`src/rtl/uart_tx_feeder_if.sv`:
```
// Host write port and uart_master launch/done signals of the transmit feeder.
// master = host/transmitter side, slave = the feeder itself.
interface uart_tx_feeder_if #(
    parameter int DATA_WIDTH = 8,
    parameter int DEPTH      = 16
);
    localparam int CW = $clog2(DEPTH) + 1;

    logic                  wr_en;
    logic [DATA_WIDTH-1:0] wr_data;
    logic                  full;
    logic                  empty;
    logic [CW-1:0]         count;
    logic [DATA_WIDTH-1:0] tx_data;
    logic                  tx_en;
    logic                  tx_done;
    logic                  busy;
    logic                  overflow;
    logic                  timeout_err;
    logic                  clr_err;

    modport master (
        output wr_en, wr_data, tx_done, clr_err,
        input  full, empty, count, tx_data, tx_en, busy, overflow, timeout_err
    );

    modport slave (
        input  wr_en, wr_data, tx_done, clr_err,
        output full, empty, count, tx_data, tx_en, busy, overflow, timeout_err
    );
endinterface

```
`src/rtl/uart_tx_feeder.sv`:
```
// FIFO-buffered launcher for uart_master: pops one byte, strobes tx_en, waits
// for tx_done (or a watchdog), idles GAP_CYCLES, then launches the next byte.
module uart_tx_feeder #(
    parameter int DATA_WIDTH     = 8,
    parameter int DEPTH          = 16,
    parameter int GAP_CYCLES     = 2,
    parameter int TIMEOUT_CYCLES = 4096
) (
    input  logic            clk,
    input  logic            rst,
    uart_tx_feeder_if.slave bus
);
    localparam int AW = $clog2(DEPTH);
    localparam int CW = AW + 1;
    localparam int GW = (GAP_CYCLES > 1) ? $clog2(GAP_CYCLES) : 1;
    localparam int TW = (TIMEOUT_CYCLES > 1) ? $clog2(TIMEOUT_CYCLES) : 1;

    typedef enum logic [1:0] {IDLE, START, WAIT, GAP} state_t;

    state_t                state;
    logic [DATA_WIDTH-1:0] mem [DEPTH];
    logic [AW-1:0]         wptr, rptr;
    logic [CW-1:0]         count;
    logic [GW-1:0]         gap_cnt;
    logic [TW-1:0]         wdog;
    logic [DATA_WIDTH-1:0] tx_data;
    logic                  tx_en, overflow, timeout_err;
    logic                  full, empty, push, pop, ovf_evt, to_evt;

    assign full    = (count == CW'(DEPTH));
    assign empty   = (count == '0);
    assign push    = bus.wr_en && !full;
    assign ovf_evt = bus.wr_en && full;
    assign pop     = (state == IDLE) && !empty;
    // tx_done has priority over the watchdog in the same cycle
    assign to_evt  = (state == WAIT) && !bus.tx_done && (TIMEOUT_CYCLES != 0) &&
                     (wdog == TW'(TIMEOUT_CYCLES - 1));

    always_ff @(posedge clk) begin
        if (push) mem[wptr] <= bus.wr_data;
    end

    always_ff @(posedge clk) begin
        if (rst) begin
            state       <= IDLE;
            wptr        <= '0;
            rptr        <= '0;
            count       <= '0;
            gap_cnt     <= '0;
            wdog        <= '0;
            tx_data     <= '0;
            tx_en       <= 1'b0;
            overflow    <= 1'b0;
            timeout_err <= 1'b0;
        end else begin
            if (push) wptr <= wptr + AW'(1);
            if (pop)  rptr <= rptr + AW'(1);
            case ({push, pop})
                2'b10:   count <= count + CW'(1);
                2'b01:   count <= count - CW'(1);
                default: count <= count;
            endcase
            overflow    <= (overflow && !bus.clr_err) || ovf_evt;
            timeout_err <= (timeout_err && !bus.clr_err) || to_evt;

            case (state)
                IDLE: begin
                    if (!empty) begin
                        tx_data <= mem[rptr];
                        tx_en   <= 1'b1;
                        state   <= START;
                    end
                end
                START: begin
                    tx_en <= 1'b0;
                    wdog  <= '0;
                    state <= WAIT;
                end
                WAIT: begin
                    // a timed-out byte counts as consumed; no retry
                    if (bus.tx_done || to_evt) begin
                        gap_cnt <= GW'(GAP_CYCLES - 1);
                        state   <= (GAP_CYCLES == 0) ? IDLE : GAP;
                    end else begin
                        wdog <= wdog + TW'(1);
                    end
                end
                GAP: begin
                    if (gap_cnt == '0) state <= IDLE;
                    else               gap_cnt <= gap_cnt - GW'(1);
                end
                default: state <= IDLE;
            endcase
        end
    end

    assign bus.full        = full;
    assign bus.empty       = empty;
    assign bus.count       = count;
    assign bus.tx_data     = tx_data;
    assign bus.tx_en       = tx_en;
    assign bus.busy        = (state != IDLE);
    assign bus.overflow    = overflow;
    assign bus.timeout_err = timeout_err;
endmodule

```
`src/flat_wrapper.sv`:
```
// flat-port wrapper written by rule: the top's interface ports become plain ports
module uart_tx_feeder_flat 
#(
    parameter int DATA_WIDTH     = 8,
    parameter int DEPTH          = 16,
    parameter int GAP_CYCLES     = 2,
    parameter int TIMEOUT_CYCLES = 4096
)
  (clk, rst, bus_wr_en, bus_wr_data, bus_tx_done, bus_clr_err, bus_full, bus_empty, bus_count, bus_tx_data, bus_tx_en, bus_busy, bus_overflow, bus_timeout_err);
  uart_tx_feeder_if #(.DATA_WIDTH(DATA_WIDTH), .DEPTH(DEPTH)) bus_i ();
  input  logic clk;
  input  logic rst;
  input wire logic [$bits(bus_i.wr_en)-1:0] bus_wr_en;
  input wire logic [$bits(bus_i.wr_data)-1:0] bus_wr_data;
  input wire logic [$bits(bus_i.tx_done)-1:0] bus_tx_done;
  input wire logic [$bits(bus_i.clr_err)-1:0] bus_clr_err;
  output wire logic [$bits(bus_i.full)-1:0] bus_full;
  output wire logic [$bits(bus_i.empty)-1:0] bus_empty;
  output wire logic [$bits(bus_i.count)-1:0] bus_count;
  output wire logic [$bits(bus_i.tx_data)-1:0] bus_tx_data;
  output wire logic [$bits(bus_i.tx_en)-1:0] bus_tx_en;
  output wire logic [$bits(bus_i.busy)-1:0] bus_busy;
  output wire logic [$bits(bus_i.overflow)-1:0] bus_overflow;
  output wire logic [$bits(bus_i.timeout_err)-1:0] bus_timeout_err;
  assign bus_i.wr_en = bus_wr_en;
  assign bus_i.wr_data = bus_wr_data;
  assign bus_i.tx_done = bus_tx_done;
  assign bus_i.clr_err = bus_clr_err;
  assign bus_full = bus_i.full;
  assign bus_empty = bus_i.empty;
  assign bus_count = bus_i.count;
  assign bus_tx_data = bus_i.tx_data;
  assign bus_tx_en = bus_i.tx_en;
  assign bus_busy = bus_i.busy;
  assign bus_overflow = bus_i.overflow;
  assign bus_timeout_err = bus_i.timeout_err;
  uart_tx_feeder #(.DATA_WIDTH(DATA_WIDTH), .DEPTH(DEPTH), .GAP_CYCLES(GAP_CYCLES), .TIMEOUT_CYCLES(TIMEOUT_CYCLES)) u_core (.clk(clk), .rst(rst), .bus(bus_i));
endmodule
```
`config.mk`:
```
export PLATFORM = asap7
export DESIGN_NAME = uart_tx_feeder_flat
export DESIGN_NICKNAME = d
export VERILOG_FILES = /design/src/rtl/uart_tx_feeder_if.sv /design/src/rtl/uart_tx_feeder.sv /design/src/flat_wrapper.sv
export SDC_FILE = /design/constraint.sdc
export NUM_CORES = 1
export LEC_CHECK = 0
export ABC_AREA = 1
export BUFFER_PORTS_ARGS = -buffer_cell BUFx4_ASAP7_75t_R
export CORE_AREA = 1 1 17.9 18.1
export CORNER = BC
export DETAILED_ROUTE_END_ITERATION = 16
export DIE_AREA = 0 0 18.9 19.1
export GPL_TIMING_DRIVEN = 0
export SYNTH_ARGS = -nofsm -noshare
export SYNTH_HDL_FRONTEND = slang
export SYNTH_SLANG_ARGS = --single-unit
export TNS_END_PERCENT = 10
```
`constraint.sdc`:
```
# times in ps, capacitances in fF
create_clock -name clk -period 720 [get_ports clk]
set_input_delay 108 -clock clk [delete_from_list [all_inputs] [get_ports clk]]
set_output_delay 108 -clock clk [all_outputs]
set_load 2 [all_outputs]
```
`asap7_excerpts/config.mk`:
```
# From asap7/config.mk (excerpt)
# A value set with ?= is a default, which the design's own settings replace.
export DONT_USE_CELLS          = *x1p*_ASAP7* *xp*_ASAP7*
export DONT_USE_CELLS          += SDF* ICG*
export PLACE_DENSITY ?= 0.60
export MIN_ROUTING_LAYER       ?= M2
export MIN_CLK_ROUTING_LAYER   ?= M4
export MAX_ROUTING_LAYER       ?= M7
```
`asap7_excerpts/tech.lef`:
```
# From asap7/lef/asap7_tech_1x_201209.lef (excerpt)
LAYER M2
  TYPE ROUTING ;
  DIRECTION HORIZONTAL ;
  WIDTH 0.018 ;
  PITCH 0.045 0.036 ;
END M2
LAYER M3
  TYPE ROUTING ;
  DIRECTION VERTICAL ;
  PITCH 0.036 ;
  WIDTH 0.018 ;
END M3
LAYER M4
  TYPE ROUTING ;
  DIRECTION HORIZONTAL ;
  PITCH 0.048 ;
  WIDTH 0.024 ;
END M4
LAYER M5
  TYPE ROUTING ;
  DIRECTION VERTICAL ;
  PITCH 0.048 ;
  WIDTH 0.024 ;
END M5
LAYER M6
  TYPE ROUTING ;
  DIRECTION HORIZONTAL ;
  PITCH 0.064 ;
  WIDTH 0.032 ;
END M6
LAYER M7
  TYPE ROUTING ;
  DIRECTION VERTICAL ;
  PITCH 0.064 ;
  WIDTH 0.032 ;
  TYPE ROUTING ;
  DIRECTION VERTICAL ;
END M7
# From asap7/lef/asap7sc7p5t_28_R_1x_220121a.lef (excerpt)
SITE asap7sc7p5t
  CLASS CORE ;
  SIZE 0.054 BY 0.270 ;
END asap7sc7p5t
```
`asap7_excerpts/setRC.tcl`:
```
# From asap7/setRC.tcl (excerpt)
# Resistance in kohm and capacitance in fF, per um of wire. Final timing uses extracted values instead.
set_layer_rc -layer M2 -resistance 4.62311E-02 -capacitance 1.84542E-01
set_layer_rc -layer M3 -resistance 3.63251E-02 -capacitance 1.53955E-01
set_layer_rc -layer M4 -resistance 2.03083E-02 -capacitance 1.89434E-01
set_layer_rc -layer M5 -resistance 1.93005E-02 -capacitance 1.71593E-01
set_layer_rc -layer M6 -resistance 1.18619E-02 -capacitance 1.76146E-01
set_layer_rc -layer M7 -resistance 1.25311E-02 -capacitance 1.47030E-01
set_wire_rc -signal -resistance 3.23151E-02 -capacitance 1.73323E-01
set_wire_rc -clock -resistance 5.13971E-02 -capacitance 1.44549E-01
```
`asap7_excerpts/cells.lib`:
```
/* Parts of the Liberty data used for synthesis and timing (excerpt, values as in the source). It
   holds, for a selection of cell families, the type with the most total area after synthesis (run
   1). It also covers part of the worst setup path after layout (run 1). Delay tables are given for
   some arcs of that path. Units and nominal conditions, the same in each file, are given once.
   Everything else is left out. */
/* asap7/lib/NLDM/asap7sc7p5t_AO_RVT_FF_nldm_211120.lib.gz */
library (asap7sc7p5t_AO_RVT_FF_nldm_211120) {
  delay_model : table_lookup;
  capacitive_load_unit (1,ff);
  leakage_power_unit : "1pW";
  time_unit : "1ps";
  voltage_unit : "1V";
  input_threshold_pct_fall : 50;
  input_threshold_pct_rise : 50;
  nom_temperature : 0;
  nom_voltage : 0.77;
  output_threshold_pct_fall : 50;
  output_threshold_pct_rise : 50;
  slew_lower_threshold_pct_fall : 10;
  slew_lower_threshold_pct_rise : 10;
  slew_upper_threshold_pct_fall : 90;
  slew_upper_threshold_pct_rise : 90;
  operating_conditions (PVT_0P77V_0C) {
    process : 1;
    temperature : 0;
    voltage : 0.77;
  }
  cell (AO21x1_ASAP7_75t_R) {
    area : 0.08748;
    leakage_power () {
      value : 82.0151;
    }
    pin (Y) {
      direction : output;
      function : "(A1 * A2) + (B)";
    }
    pin (A1) {
      direction : input;
      capacitance : 0.620008;
    }
    pin (A2) {
      direction : input;
      capacitance : 0.634173;
    }
    pin (B) {
      direction : input;
      capacitance : 0.634463;
    }
  }
}
/* asap7/lib/NLDM/asap7sc7p5t_INVBUF_RVT_FF_nldm_220122.lib.gz */
library (asap7sc7p5t_INVBUF_RVT_FF_nldm_211120) {
  lu_table_template (delay_template_7x7_x1) {
    variable_1 : input_net_transition;
    variable_2 : total_output_net_capacitance;
  }
  cell (BUFx4_ASAP7_75t_R) {
    area : 0.10206;
    pin (Y) {
      direction : output;
      function : "A";
      timing () {
        related_pin : "A";
        timing_sense : positive_unate;
        timing_type : combinational;
        cell_rise (delay_template_7x7_x1) {
          index_1 ("5, 10, 20, 40, 80, 160, 320");
          index_2 ("2.88, 5.76, 11.52, 23.04, 46.08, 92.16, 184.32");
          values ( \
            "17.9418, 20.6091, 25.1072, 33.219, 48.7811, 79.6383, 141.174", \
            "19.4929, 22.2241, 26.7628, 34.855, 50.4022, 81.2992, 142.764", \
            "22.6094, 25.2545, 29.7397, 37.8495, 53.421, 84.278, 145.832", \
            "27.7883, 30.476, 35.002, 43.107, 58.6292, 89.4103, 150.934", \
            "34.7753, 37.6131, 42.2646, 50.5174, 65.9695, 96.7845, 158.318", \
            "43.6238, 46.7362, 51.6279, 59.911, 75.4447, 106.239, 167.872", \
            "54.4614, 57.9455, 63.2893, 71.9323, 87.4687, 118.128, 179.494" \
          );
        }
      }
    }
    pin (A) {
      direction : input;
      capacitance : 0.581966;
    }
  }
}
/* asap7/lib/NLDM/asap7sc7p5t_OA_RVT_FF_nldm_211120.lib.gz */
library (asap7sc7p5t_OA_RVT_FF_nldm_211120) {
  cell (OA21x2_ASAP7_75t_R) {
    area : 0.10206;
    leakage_power () {
      value : 118.393;
    }
    pin (Y) {
      direction : output;
      function : "(A1 * B) + (A2 * B)";
    }
    pin (A1) {
      direction : input;
      capacitance : 0.618357;
    }
    pin (A2) {
      direction : input;
      capacitance : 0.64849;
    }
    pin (B) {
      direction : input;
      capacitance : 0.636321;
    }
  }
}
/* asap7/lib/NLDM/asap7sc7p5t_SIMPLE_RVT_FF_nldm_211120.lib.gz */
library (asap7sc7p5t_SIMPLE_RVT_FF_nldm_250407) {
  lu_table_template (delay_template_7x7) {
    variable_1 : input_net_transition;
    variable_2 : total_output_net_capacitance;
  }
  cell (AND2x4_ASAP7_75t_R) {
    area : 0.1458;
    pin (Y) {
      direction : output;
      function : "(A * B)";
      timing () {
        related_pin : "B";
        timing_sense : positive_unate;
        timing_type : combinational;
        cell_rise (delay_template_7x7) {
          index_1 ("5, 10, 20, 40, 80, 160, 320");
          index_2 ("2.88, 5.76, 11.52, 23.04, 46.08, 92.16, 184.32");
          values ( \
            "14.0492, 16.5452, 20.8609, 28.7808, 44.1583, 74.7182, 135.736", \
            "15.5063, 17.9984, 22.314, 30.2444, 45.6274, 76.1916, 137.231", \
            "18.0845, 20.5913, 24.9055, 32.8447, 48.2361, 78.8027, 139.829", \
            "21.4356, 23.9774, 28.3677, 36.4382, 51.8432, 82.4045, 143.436", \
            "25.8018, 28.368, 32.7724, 40.7737, 56.2754, 86.9663, 148", \
            "31.0228, 33.8, 38.2879, 46.2863, 61.7711, 92.3017, 153.415", \
            "36.722, 39.8837, 44.7788, 52.8986, 68.2832, 98.8478, 159.849" \
          );
        }
      }
    }
    pin (A) {
      direction : input;
      capacitance : 1.12829;
    }
    pin (B) {
      direction : input;
      capacitance : 1.0873;
    }
  }
  cell (NAND2x1_ASAP7_75t_R) {
    area : 0.08748;
    cell_leakage_power : 73.0228;
    leakage_power () {
      value : 73.0228;
    }
    pin (Y) {
      direction : output;
      function : "(!A) + (!B)";
    }
    pin (A) {
      direction : input;
      capacitance : 1.07898;
    }
    pin (B) {
      direction : input;
      capacitance : 1.08055;
    }
  }
}
/* asap7/lib/NLDM/asap7sc7p5t_SEQ_RVT_FF_nldm_220123.lib */
library (asap7sc7p5t_SEQ_RVT_FF_nldm_220123) {
  lu_table_template (delay_template_7x7) {
    variable_1 : input_net_transition;
    variable_2 : total_output_net_capacitance;
  }
  cell (DFFHQNx1_ASAP7_75t_R) {
    area : 0.2916;
    leakage_power () {
      value : 150.698;
    }
    pin (QN) {
      direction : output;
      function : "IQN";
      timing () {
        related_pin : "CLK";
        timing_sense : non_unate;
        timing_type : rising_edge;
        cell_rise (delay_template_7x7) {
          index_1 ("5, 10, 20, 40, 80, 160, 320");
          index_2 ("0.72, 1.44, 2.88, 5.76, 11.52, 23.04, 46.08");
          values ( \
            "33.7549, 37.0862, 42.5329, 51.6495, 67.6078, 98.0141, 158.312", \
            "35.3278, 38.6193, 44.0722, 53.2093, 69.1807, 99.5755, 159.863", \
            "37.8917, 41.225, 46.6707, 55.7888, 71.7458, 102.15, 162.447", \
            "41.5975, 44.9369, 50.3807, 59.4977, 75.4545, 105.863, 166.15", \
            "46.4214, 49.7606, 55.2055, 64.3239, 80.2705, 110.691, 170.977", \
            "52.6827, 56.0193, 61.4665, 70.5944, 86.5556, 116.977, 177.287", \
            "60.1412, 63.481, 68.9239, 78.0464, 94.0076, 124.42, 184.711" \
          );
        }
      }
    }
    pin (CLK) {
      direction : input;
      capacitance : 0.52201;
    }
    pin (D) {
      direction : input;
      capacitance : 0.62135;
    }
    ff (IQN,IQNN) {
      clocked_on : "CLK";
      next_state : "!D";
    }
  }
}
```
The excerpt's cells in the synthesized netlist (run 1)
Instances and area: DFFHQNx1 (number 167, area of all instances 48.697 µm²); AO21x1 (number 194, area of all instances 16.971 µm²); OA21x2 (number 140, area of all instances 14.288 µm²); NAND2x1 (number 152, area of all instances 13.297 µm²); AND2x4 (number 2, area of all instances 0.292 µm²); other types (23) (number 251, area of all instances 24.305 µm²); all cells (number 906, area of all instances 117.850 µm²).

Slew, load and delay along the final worst setup path (run 1)
Extracted parasitics: loads include the wires, and delays are computed at the effective capacitance, not at the whole load.

Kind: register to output. Clock arrival at the launching flip-flop: 64.3 ps.

Arcs: DFFHQNx1 (timing arc CLK to QN, edge in and out rise to rise, input wire delay 0.0 ps, slew at the input 14.4 ps, fanout 4, load capacitance 4.29 fF, cell delay 49.6 ps, arrival at the output 113.9 ps); AND2x4 (timing arc B to Y, edge in and out rise to rise, input wire delay 0.1 ps, slew at the input 34.9 ps, fanout 2, load capacitance 2.20 fF, cell delay 19.9 ps, arrival at the output 133.9 ps); AND3x4 (timing arc A to Y, edge in and out rise to rise, input wire delay 0.3 ps, slew at the input 8.0 ps, fanout 4, load capacitance 3.16 fF, cell delay 19.9 ps, arrival at the output 154.1 ps); AND2x2 (timing arc A to Y, edge in and out rise to rise, input wire delay 0.3 ps, slew at the input 11.1 ps, fanout 2, load capacitance 2.52 fF, cell delay 17.6 ps, arrival at the output 171.9 ps); BUFx4 (timing arc A to Y, edge in and out rise to rise, input wire delay 0.2 ps, slew at the input 12.1 ps, fanout 1, load capacitance 2.14 fF, cell delay 19.4 ps, arrival at the output 191.5 ps).

Data arrival time: 191.7 ps. Required time: 612.0 ps. Path slack: 420.3 ps.

==> qor.log, run 1 <==
qor: run_status.status completed
qor: clocking.cts.clk_slew.worst_paths 14 ps
qor: floorplan.floorplan.core_area 286.6 µm²
qor: clocking.clk_latency 66 ps
qor: clocking.clock_tree.root_cell BUFx4_ASAP7_75t_R
qor: route.detailedRoute.firstIterationViolations 128
qor: floorplan.floorplan.initialDensity 41.12%
qor: clocking.clockBufferDepth 2
qor: logic_synthesis.seq_area_frac_synth 41.32%
qor: logic_synthesis.syn-instance-count 906
qor: global_route.global_route.overflow_total 0
qor: timing.period_minus_slack 299.7 ps
qor: min_path.min_path_type flop to flop
qor: placed_design.port_buffers 31
qor: clocking.htreeDepth 4
qor: worst_setup_path.crit_fanout 4
qor: timing.report.final.setup_viol 0
qor: logic_synthesis.ys_async_sr_fraction 0%
qor: cells_and_area.insertedDiodeCount 0
qor: cells_and_area.utilization 45.57%
qor: placed_design.gpl.final_weighted_congestion 0.5631
qor: cells_and_area.syn2layout_area_growth 10.81%
qor: timing.report.final.slew_viol_count 0
qor: timing.min_period_over_period 41.63%
qor: clocking.hold_buffers 0
qor: route.m4_wirelength_from_detailed_routing 143 µm
qor: floorplan.fp.dieW 18.90 µm
qor: floorplan.floorplan.rows 63
qor: floorplan.die_height 19.10 µm
qor: timing.max_freq 3.336 GHz
qor: logic_synthesis.synthDominantAreaCellType DFFHQNx1_ASAP7_75t_R
qor: clocking.tritoncts.num_buffers 17
qor: clocking.clock_sinks 167
qor: logic_synthesis.syn-num-nets 921
qor: power_and_ir_drop.internal_power 943.2 µW
qor: placed_design.place_ws 394.2 ps
qor: global_route.number_of_global_route_vias_before_repair 7028
qor: power_and_ir_drop.peakVddDrop 3.194 mV
qor: worst_setup_path.crit_arrival 192 ps
qor: logic_synthesis.netlist.area_leader.share 41.32%
qor: power_and_ir_drop.switching_share 34.52%
qor: worst_setup_path.worst-endpoint-required 612 ps
qor: route.routedWlPerCell 2.338 µm
qor: global_route.grt_pass1_wl 3872 µm
qor: logic_synthesis.netlist_top_cells_area DFFHQNx1_ASAP7_75t_R (41%), AO21x1_ASAP7_75t_R (14%), OA21x2_ASAP7_75t_R (12%)
qor: worst_setup_path.path_class flop to primary output
qor: logic_synthesis.syn_avg_cell_area 0.1301 µm²
qor: timing.smallest_setup_slack_after_layout 420.3 ps
qor: logic_synthesis.synth_cell_type_count 28
qor: logic_synthesis.synth-seq-cells 167
qor: power_and_ir_drop.power_density 11030 nW/µm²
qor: placed_design.detailed_place_hpwl 1820 µm
qor: logic_synthesis.synth_warnings 1
qor: route.detailed_route_wire_length 2560 µm
qor: logic_synthesis.post_synth_instance_area 117.9 µm²
qor: timing.setup_total_negative_slack 0 ps
qor: power_and_ir_drop.p_switching 497.3 µW
qor: global_route.track_usage 8.759%
qor: global_route.grt_start_max_net_pins 17
qor: power_and_ir_drop.pwr-share-clk 23.3%
qor: floorplan.top_level_ports 32
qor: run.maxCapViolations 0
qor: timing.maxSlewHeadroom 75.56%
qor: floorplan.fp.dieArea 361.0 µm²
qor: route.routed-via-count 7818
qor: cells_and_area.nNetsFinal 971
qor: clocking.cts-resized-gates 0
qor: cells_and_area.drive_gt1_share 32.20%
qor: route.vias_per_cell 7.140
qor: route.ant_nets 0
qor: worst_setup_path.critical_path_start_type flop
qor: timing.hold_viol_final 0
qor: clocking.tritoncts_clock_tree done
qor: timing.rsz0062_at_grt false
qor: power_and_ir_drop.power_share_of_the_sequential_group 35.7%
qor: timing.tightestPinTransition 78.21 ps
qor: route.route.layer.m2.wl 1101 µm
qor: clocking.cts_setup_buffers 0
qor: route.drt-pass1-iter-count 3
qor: route.drt_drc_violations_left 0
qor: worst_setup_path.kind_of_end_point_of_the_critical_path primary output
qor: logic_synthesis.synthFlopType DFFHQNx1_ASAP7_75t_R
qor: route.m3WireLength 1287 µm
qor: power_and_ir_drop.standby_leakage_power 89.21 nW
qor: timing.finalClockSkew 6.311 ps
qor: power_and_ir_drop.combPwrFrac 41.0%
## flip-flops by register name, indices dropped and copies added, names as in the netlist
name and cells:
u_core.state 2, u_core.bus.count 5, u_core.wptr 4, u_core.mem 128, u_core.bus.timeout_err 1, u_core.bus.overflow 1
u_core.gap_cnt 1, u_core.bus.tx_data 8, u_core.bus.tx_en 1, u_core.rptr 4, u_core.wdog 12
## critical path, stage by stage, from the launching register on
cell	delay [ps]
DFFHQNx1_ASAP7_75t_R	50
AND2x4_ASAP7_75t_R	20
AND3x4_ASAP7_75t_R	20
AND2x2_ASAP7_75t_R	18
BUFx4_ASAP7_75t_R	19
## path summary, 6_finish.rpt
path | startpoint | end | slack [ps] | cells past startpoint
worst max register to register | u_core.bus.count[3] | u_core.bus.count[3] | 433 | 13
worst min register to register | u_core.gap_cnt | u_core.gap_cnt | 36 | 1
worst min-delay path | u_core.gap_cnt | u_core.gap_cnt | 36 | 1
worst max-delay path | u_core.bus.count[3] | bus_empty | 420 | 4
## placed cells by master (no fill, tap or decap), types with 16 or more instances in the layout
master                netlist  layout
DFFHQNx1_ASAP7_75t_R      167     167
NAND2x1_ASAP7_75t_R       152     152
AO21x1_ASAP7_75t_R        194     194
NAND2x2_ASAP7_75t_R        17      17
AND2x2_ASAP7_75t_R         20      20
BUFx6f_ASAP7_75t_R         16      16
BUFx10_ASAP7_75t_R          0      16
NOR2x1_ASAP7_75t_R         29      29
AOI21x1_ASAP7_75t_R        20      20
OAI21x1_ASAP7_75t_R        17      17
BUFx2_ASAP7_75t_R          39      41
INVx1_ASAP7_75t_R          51      51
BUFx4_ASAP7_75t_R           0      32
OA21x2_ASAP7_75t_R        140     140
## area by class of cell
| class | instances | area [µm²] |
|---|---|---|
| fill | 1507 | 156.0 |
| multi-input combinational | 631 | 61.60 |
| sequential | 167 | 48.70 |
| buffer | 56 | 5.263 |
| clock buffer | 22 | 4.505 |
| tap | 126 | 3.674 |
| timing repair buffer | 31 | 3.164 |
| inverter | 52 | 2.289 |
| clock inverter | 10 | 1.400 |
## metrics by stage
| step | cells | hold slack [ps] | power [mW] | instance area, µm² |
|---|---|---|---|---|
| 2_1_floorplan | 906 | 34.85 | 1.016 | 117.9 |
| 3_3_place_gp | 1063 | 35.95 | 1.117 | 124.7 |
| 3_5_place_dp | 1063 | 36.03 | 1.118 | 124.7 |
| 4_1_cts | 1095 | 36.26 | 1.446 | 130.6 |
| 5_1_grt | 1095 | 37.64 | 1.483 | 130.6 |
| 6_report | 1095 | 36.18 | 1.441 | 130.6 |
## Yosys cell counts, types with 5 or more instances
library cell and number:
AO21x1_ASAP7_75t_R 194, DFFHQNx1_ASAP7_75t_R 167, NAND2x1_ASAP7_75t_R 152, OA21x2_ASAP7_75t_R 140, INVx1_ASAP7_75t_R 51, BUFx2_ASAP7_75t_R 39, NOR2x1_ASAP7_75t_R 29, AND2x2_ASAP7_75t_R 20
AOI21x1_ASAP7_75t_R 20, NAND2x2_ASAP7_75t_R 17, OAI21x1_ASAP7_75t_R 17, BUFx6f_ASAP7_75t_R 16, AND3x1_ASAP7_75t_R 10, NAND3x1_ASAP7_75t_R 10, AND3x4_ASAP7_75t_R 5
## kinds of logic (layout without fill, tap and decap cells)
logic type | after synthesis | in the layout | synth area share (%)
AOI/OAI and AO/OA | 374 | 374 | 30.51
and+or+nand+nor | 252 | 252 | 21.01
DFF | 167 | 167 | 41.32
buffers and inverters | 108 | 171 | 6.409
xor gates and xnor gates | 3 | 3 | 0.4083
adders and majority gates | 2 | 2 | 0.3464
## per-layer routing
metal	global-route usage, %	up-vias
M2	20.61	4428
M7	0	-
M3	18.15	236
M5	1.512	2
M6	0	0
M1	-	3125
M4	2.118	27
## power groups by stage
stage / logic, mW / registers, mW / clock network [mW]
after floorplan: 0.493 / 0.523 / 0
after global placement: 0.590 / 0.527 / 0
after detailed placement: 0.591 / 0.527 / 0
after CTS: 0.592 / 0.515 / 0.338
after global routing: 0.616 / 0.519 / 0.348
final: 0.590 / 0.515 / 0.336
Power figures use the tool's default switching activity.
==> run 2, diff against run 1 <==
- clock period: 720 -> 285 ps (I/O delays scaled with it)
==> qor.log, run 2 (same netlist as run 1, synthesis figures left out) <==
qor: clocking.clockBufferDepth 2
qor: worst_setup_path.worst_r2r_startpoint u_core.bus.count[2]
qor: timing.period_minus_slack 272.7 ps
qor: power_and_ir_drop.internal_power 2.397 mW
qor: placed_design.place_inst 1063
qor: route.drt_drc_violations_left 0
qor: timing.report.final.setup_viol 0
qor: worst_setup_path.regToRegSetupSlack 12 ps
qor: route.routedWlPerCell 2.330 µm
qor: route.route.layer.m2.wl 1103 µm
qor: route.m4_wirelength_from_detailed_routing 146 µm
qor: worst_setup_path.crit_arrival 331 ps
qor: power_and_ir_drop.standby_leakage_power 89.69 nW
qor: worst_setup_path.crit_path_top_delay_cell DFFHQNx1_ASAP7_75t_R
qor: global_route.global_route.overflow_total 0
qor: power_and_ir_drop.power_density 27910 nW/µm²
qor: route.vias_per_cell 7.132
qor: floorplan.fp.dieW 18.90 µm
qor: cells_and_area.mostFrequentLayoutCell AO21x1_ASAP7_75t_R
qor: worst_setup_path.critical-path-max-stage-delay 40 ps
qor: clocking.tritoncts_clock_tree done
qor: floorplan.top_level_ports 32
qor: placed_design.detailed_place_hpwl 1820 µm
qor: placed_design.gpl.final_weighted_congestion 0.5631
qor: run.maxCapViolations 0
qor: cells_and_area.nNetsFinal 977
qor: timing.finalClockSkew 6.085 ps
qor: placed_design.port_buffers 31
qor: worst_setup_path.worst-r2r-cell-count 13
qor: worst_setup_path.crit_path_cell_trace AND2x4, AND3x4, AND2x4, NOR2x2, NOR2x2, FAx1, INVx1, FAx1, XOR2x2, INVx1, NOR2x1, AO21x1, OA21x2
qor: clocking.cts.clk_slew.worst_paths 15 ps
qor: clocking.htreeDepth 4
qor: run_status.status completed
qor: power_and_ir_drop.p_total 3.659 mW
qor: worst_setup_path.worst-endpoint-required 343 ps
qor: cells_and_area.insertedDiodeCount 0
qor: floorplan.floorplan.rows 63
qor: min_path.min_path_type input pin to flop
qor: power_and_ir_drop.switching_share 34.50%
qor: cells_and_area.most_frequent_cells_in_the_layout AO21x1_ASAP7_75t_R (194), DFFHQNx1_ASAP7_75t_R (166), NAND2x1_ASAP7_75t_R (152)
qor: global_route.grt_pass1_wl 3873 µm
qor: cells_and_area.syn2layout_area_growth 11.25%
qor: route.ant_nets 0
qor: cells_and_area.top_regs u_core.mem: 128 flops, u_core.wdog: 12 flops, u_core.bus.tx_data: 8 flops
qor: global_route.track_usage 8.761%
qor: cells_and_area.drive_gt1_share 32.72%
qor: timing.tightestPinTransition 80.21 ps
qor: timing.min_period_over_period 95.70%
qor: timing.hold_viol_final 0
qor: clocking.clk_latency 66 ps
qor: timing.report.final.slew_viol_count 0
qor: min_path.hold_path.startpoint bus_wr_data[3]
qor: min_path.holdPathEnd u_core.mem[8][3]
qor: worst_setup_path.crit_fanout 10
qor: power_and_ir_drop.p_switching 1.263 mW
qor: min_path.worst_hold_path.num_cells 2
qor: cells_and_area.number_of_flip_flops_in_the_largest_register 128
qor: power_and_ir_drop.pwr-share-clk 23.2%
qor: power_and_ir_drop.combPwrFrac 41.4%
qor: timing.rsz0062_at_grt false
qor: route.detailedRoute.firstIterationViolations 128
qor: clocking.clock_tree.root_cell BUFx4_ASAP7_75t_R
qor: clocking.clock_sinks 167
qor: floorplan.floorplan.initialDensity 41.12%
qor: timing.max_freq 3.667 GHz
qor: route.routed-via-count 7852
qor: floorplan.fp.dieArea 361.0 µm²
qor: worst_setup_path.timing.critical_path.from u_core.bus.count[2]
qor: clocking.tritoncts.num_buffers 17
qor: route.detailed_route_wire_length 2565 µm
qor: global_route.number_of_global_route_vias_before_repair 7028
qor: timing.maxSlewHeadroom 74.93%
qor: cells_and_area.instances_no_fill 1101
qor: power_and_ir_drop.power_share_of_the_sequential_group 35.4%
qor: worst_setup_path.kind_of_end_point_of_the_critical_path flop
qor: route.drt-pass1-iter-count 3
qor: worst_setup_path.reg2reg_to u_core.bus.count[3]
qor: power_and_ir_drop.peakVddDrop 8.108 mV
qor: worst_setup_path.path_class flop to flop
qor: floorplan.die_height 19.10 µm
qor: route.m3WireLength 1289 µm
qor: global_route.grt_start_max_net_pins 17
qor: floorplan.floorplan.core_area 286.6 µm²
qor: cells_and_area.top_register u_core.mem
qor: worst_setup_path.critical_path_start_type flop
==> run 2: cell count changes in the layout (fill, tap and decap cells not counted), sizes merged <==
cell	change
BUF	+6
==> run 2: critical path, delay by kind of cell, from the launching register on <==
kind | cells | cell delay, ps
and+or+nand+nor | 6 | 99
AOI/OAI and AO/OA | 2 | 28
xor gates and xnor gates | 1 | 30
adders and majority gates | 2 | 42
DFF | 1 | 40
buffers and inverters | 2 | 24
==> run 2: cell type report <==
type,count,area [µm²]
multi-input combinational,631,61.60
buffer,56,5.263
sequential,167,48.71
timing repair buffer,37,3.660
fill,1512,155.5
clock inverter,10,1.400
clock buffer,22,4.505
inverter,52,2.289
tap,126,3.674
==> run 2: what timing repair did <==
| item | CTS | global route |
|---|---|---|
| pin swaps | 0 | 1 |
| resized for setup | 0 | 1 |
| gates cloned | 0 | 0 |
| hold buffers | 0 | 2 |
| endpoints found under the setup margin | 1 | 1 |
| hold endpoints to repair | 0 | 2 |
| setup buffers | 1 | 3 |
==> run 2: per-stage QoR <==
step / setup WS, ps / utilization (%) / hold WS (ps) / cell area, µm² / TNS (ps)
6_report: 12.26 / 45.75 / 3.555 / 131.1 / 0
5_1_grt: 2.561 / 45.75 / 0.6572 / 131.1 / 0
4_1_cts: 2.628 / 45.60 / 1.324 / 130.7 / 0
3_5_place_dp: -7.405 / 43.51 / 36.03 / 124.7 / -7.405
3_3_place_gp: -5.762 / 43.51 / 35.95 / 124.7 / -5.762
2_1_floorplan: 6.913 / - / 34.85 / 117.9 / 0
==> run 2: routing by layer <==
layer  global-route usage (%)  share of wire, %  vias up
M5                      1.512              0.97        2
M2                      20.62                43     4443
M6                          0                 0        0
M4                      2.118               5.7       27
M1                          -                 -     3137
M3                      18.15                50      243
M7                          0                 0        -
==> run 2: worst max path at each step <==
stage                                      to  cells past startpoint
after floorplan           u_core.bus.count[3]                     13
after detailed placement  u_core.bus.count[3]                     13
after CTS                 u_core.bus.count[3]                     13
after global placement    u_core.bus.count[3]                     13
after global routing      u_core.bus.count[3]                     13
final                     u_core.bus.count[3]                     13
==> run 2: power groups by stage <==
stage | Combinational (mW) | Sequential [mW] | Clock (mW)
final | 1.52 | 1.30 | 0.848
after global routing | 1.58 | 1.31 | 0.878
after CTS | 1.50 | 1.30 | 0.855
after detailed placement | 1.49 | 1.33 | 0
after global placement | 1.49 | 1.33 | 0
after floorplan | 1.25 | 1.32 | 0
==> run 3, diff against run 2 <==
- CORE_AREA: 1 1 17.9 18.1 -> 1 1 17.2 17.4
- DIE_AREA: 0 0 18.9 19.1 -> 0 0 18.2 18.4
==> qor.log, run 3 (same netlist as run 1, synthesis figures left out) <==
qor: run_status.status completed
qor: worst_setup_path.cp_num_buf_inv 2
qor: cells_and_area.top_register u_core.mem
qor: timing.hold_viol_final 0
qor: worst_setup_path.path_class flop to flop
qor: cells_and_area.fillCellCount 1444
qor: cells_and_area.drive_gt1_share 32.72%
qor: power_and_ir_drop.standby_leakage_power 89.60 nW
qor: route.drt_drc_violations_left 0
qor: clocking.tritoncts.num_buffers 17
qor: clocking.cts.clk_slew.worst_paths 18 ps
qor: route.drt-pass1-iter-count 4
qor: worst_setup_path.worst-r2r-cell-count 13
qor: global_route.grt_pass1_wl 3889 µm
qor: global_route.track_usage 9.328%
qor: worst_setup_path.timing.critical_path.from u_core.bus.count[2]
qor: clocking.htreeDepth 4
qor: clocking.tritoncts_clock_tree done
qor: clocking.clock_tree.root_cell BUFx4_ASAP7_75t_R
qor: route.routedWlPerCell 2.322 µm
qor: cells_and_area.nNetsFinal 977
qor: worst_setup_path.crit_path_top_delay_cell DFFHQNx1_ASAP7_75t_R
qor: worst_setup_path.reg2reg_to u_core.bus.count[3]
qor: route.routed-via-count 7938
qor: placed_design.gpl.final_weighted_congestion 0.5655
qor: global_route.number_of_global_route_vias_before_repair 7136
qor: clocking.clock_sinks 167
qor: worst_setup_path.critical-path-max-stage-delay 40 ps
qor: power_and_ir_drop.peakVddDrop 11.29 mV
qor: floorplan.floorplan.core_area 261.6 µm²
qor: timing.min_period_over_period 95.66%
qor: timing.smallest_setup_slack_after_layout 12.38 ps
qor: worst_setup_path.kind_of_end_point_of_the_critical_path flop
qor: route.ant_nets 0
qor: cells_and_area.insertedDiodeCount 0
qor: route.detailedRoute.firstIterationViolations 143
qor: worst_setup_path.worst_r2r_startpoint u_core.bus.count[2]
qor: worst_setup_path.crit_arrival 329 ps
qor: global_route.grt_start_max_net_pins 18
qor: route.m4_wirelength_from_detailed_routing 143 µm
qor: cells_and_area.instances_no_fill 1095
qor: cells_and_area.mostFrequentLayoutCell AO21x1_ASAP7_75t_R
qor: timing.period_minus_slack 272.6 ps
qor: worst_setup_path.cpLargestDelayFamily simple AND/OR/NAND/NOR gates
qor: route.vias_per_cell 7.249
qor: timing.tightestPinTransition 78.85 ps
qor: clocking.clockBufferDepth 2
qor: placed_design.place_inst 1057
qor: timing.finalClockSkew 5.070 ps
qor: cells_and_area.syn2layout_area_growth 11.60%
qor: worst_setup_path.critical_path_depth 13
qor: worst_setup_path.worst_setup_ep u_core.bus.count[3]
qor: route.route.layer.m2.wl 1137 µm
qor: timing.max_freq 3.668 GHz
qor: timing.worst_hold_slack 1.950 ps
qor: cells_and_area.top_regs u_core.mem: 128 flops, u_core.wdog: 12 flops, u_core.bus.tx_data: 8 flops
qor: placed_design.place_ws -7.074 ps
qor: run.maxCapViolations 0
qor: floorplan.die_height 18.40 µm
qor: floorplan.fp.dieArea 334.9 µm²
qor: clocking.clk_latency 65 ps
qor: worst_setup_path.critical_path_start_type flop
qor: cells_and_area.most_frequent_cells_in_the_layout AO21x1_ASAP7_75t_R (194), DFFHQNx1_ASAP7_75t_R (166), NAND2x1_ASAP7_75t_R (152)
qor: power_and_ir_drop.power_density 27700 nW/µm²
qor: floorplan.fp.dieW 18.20 µm
qor: worst_setup_path.crit_path_cell_trace AND2x4, AND3x4, AND2x4, NOR2x2, NOR2x2, FAx1, INVx1, FAx1, XOR2x2, INVx1, NOR2x1, AO21x1, OA21x2
qor: timing.report.final.setup_viol 0
qor: worst_setup_path.crit_fanout 10
qor: floorplan.floorplan.rows 60
qor: route.detailed_route_wire_length 2543 µm
qor: floorplan.floorplan.initialDensity 45.06%
qor: placed_design.port_buffers 31
qor: global_route.global_route.overflow_total 0
qor: worst_setup_path.worst-endpoint-required 342 ps
qor: placed_design.detailed_place_hpwl 1850 µm
qor: min_path.min_path_type input pin to flop
qor: timing.maxSlewHeadroom 75.36%
qor: cells_and_area.number_of_flip_flops_in_the_largest_register 128
qor: timing.rsz0062_at_grt false
qor: route.m3WireLength 1233 µm
qor: worst_setup_path.regToRegSetupSlack 12 ps
qor: timing.report.final.slew_viol_count 0
qor: floorplan.top_level_ports 32
run 3: how the worst min path moves through the flow:
stage                     depth (start not counted)            from                 to
after floorplan                                   1  u_core.gap_cnt     u_core.gap_cnt
after CTS                                         2  bus_wr_data[7]   u_core.mem[1][7]
after detailed placement                          1  u_core.gap_cnt     u_core.gap_cnt
final                                             2  bus_wr_data[5]  u_core.mem[10][5]
after global routing                              2  bus_wr_data[4]   u_core.mem[7][4]
after global placement                            1  u_core.gap_cnt     u_core.gap_cnt
run 3: layout make-up:
| class | count | area [µm²] | share of cell area [%] |
|---|---|---|---|
| multi-input combinational | 631 | 61.60 | 46.84 |
| sequential | 167 | 48.71 | 37.04 |
| buffer | 56 | 5.263 | 4.002 |
| clock buffer | 19 | 3.922 | 2.982 |
| timing repair buffer | 37 | 3.630 | 2.760 |
| tap | 120 | 3.499 | 2.660 |
| clock inverter | 13 | 2.610 | 1.984 |
| inverter | 52 | 2.289 | 1.740 |
run 3: per-layer routing:
| layer | up-vias | part of all wire, % | global-route usage (%) |
|---|---|---|---|
| M2 | 4495 | 45 | 23.70 |
| M5 | 0 | 1.1 | 1.710 |
| M7 | - | 0 | 0 |
| M6 | 0 | 0 | 0 |
| M3 | 274 | 48 | 18.40 |
| M4 | 32 | 5.6 | 1.728 |
| M1 | 3137 | - | - |
run 3: per-stage QoR:
stage / utilization (%) / area [µm²] / TNS [ps] / power [mW]
floorplan: - / 117.9 / 0 / 2.567
global placement: 47.60 / 124.5 / -6.586 / 2.815
detailed placement: 47.60 / 124.5 / -7.074 / 2.819
CTS: 50.13 / 131.1 / 0 / 3.648
global route: 50.28 / 131.5 / 0 / 3.754
finish: 50.28 / 131.5 / 0 / 3.644
run 3: worst register-to-register path: stages (launching register included):
cell                  delay [ps]
DFFHQNx1_ASAP7_75t_R          40
AND2x4_ASAP7_75t_R            19
AND3x4_ASAP7_75t_R            18
AND2x4_ASAP7_75t_R            16
NOR2x2_ASAP7_75t_R            19
NOR2x2_ASAP7_75t_R            21
FAx1_ASAP7_75t_R              23
INVx1_ASAP7_75t_R             16
FAx1_ASAP7_75t_R              22
XOR2x2_ASAP7_75t_R            30
INVx1_ASAP7_75t_R              8
NOR2x1_ASAP7_75t_R             8
AO21x1_ASAP7_75t_R            12
OA21x2_ASAP7_75t_R            15
run 3: repair_timing:
action | 4_1_cts | 5_1_grt
hold endpoints to repair | 0 | 7
setup buffers | 1 | 1
gates resized for setup | 0 | 1
gates cloned | 0 | 0
pin swaps | 0 | 1
hold buffers | 0 | 4
endpoints found under the setup margin | 1 | 1
run 3: power breakdown:
| group | switching [mW] | total (mW) | leakage [nW] | internal, mW |
|---|---|---|---|---|
| combinational | 0.758 | 1.50 | 61.5 | 0.741 |
| sequential | 0.116 | 1.30 | 23.0 | 1.18 |
| clock | 0.419 | 0.848 | 5.04 | 0.430 |
| total | 1.29 | 3.64 | 89.6 | 2.35 |
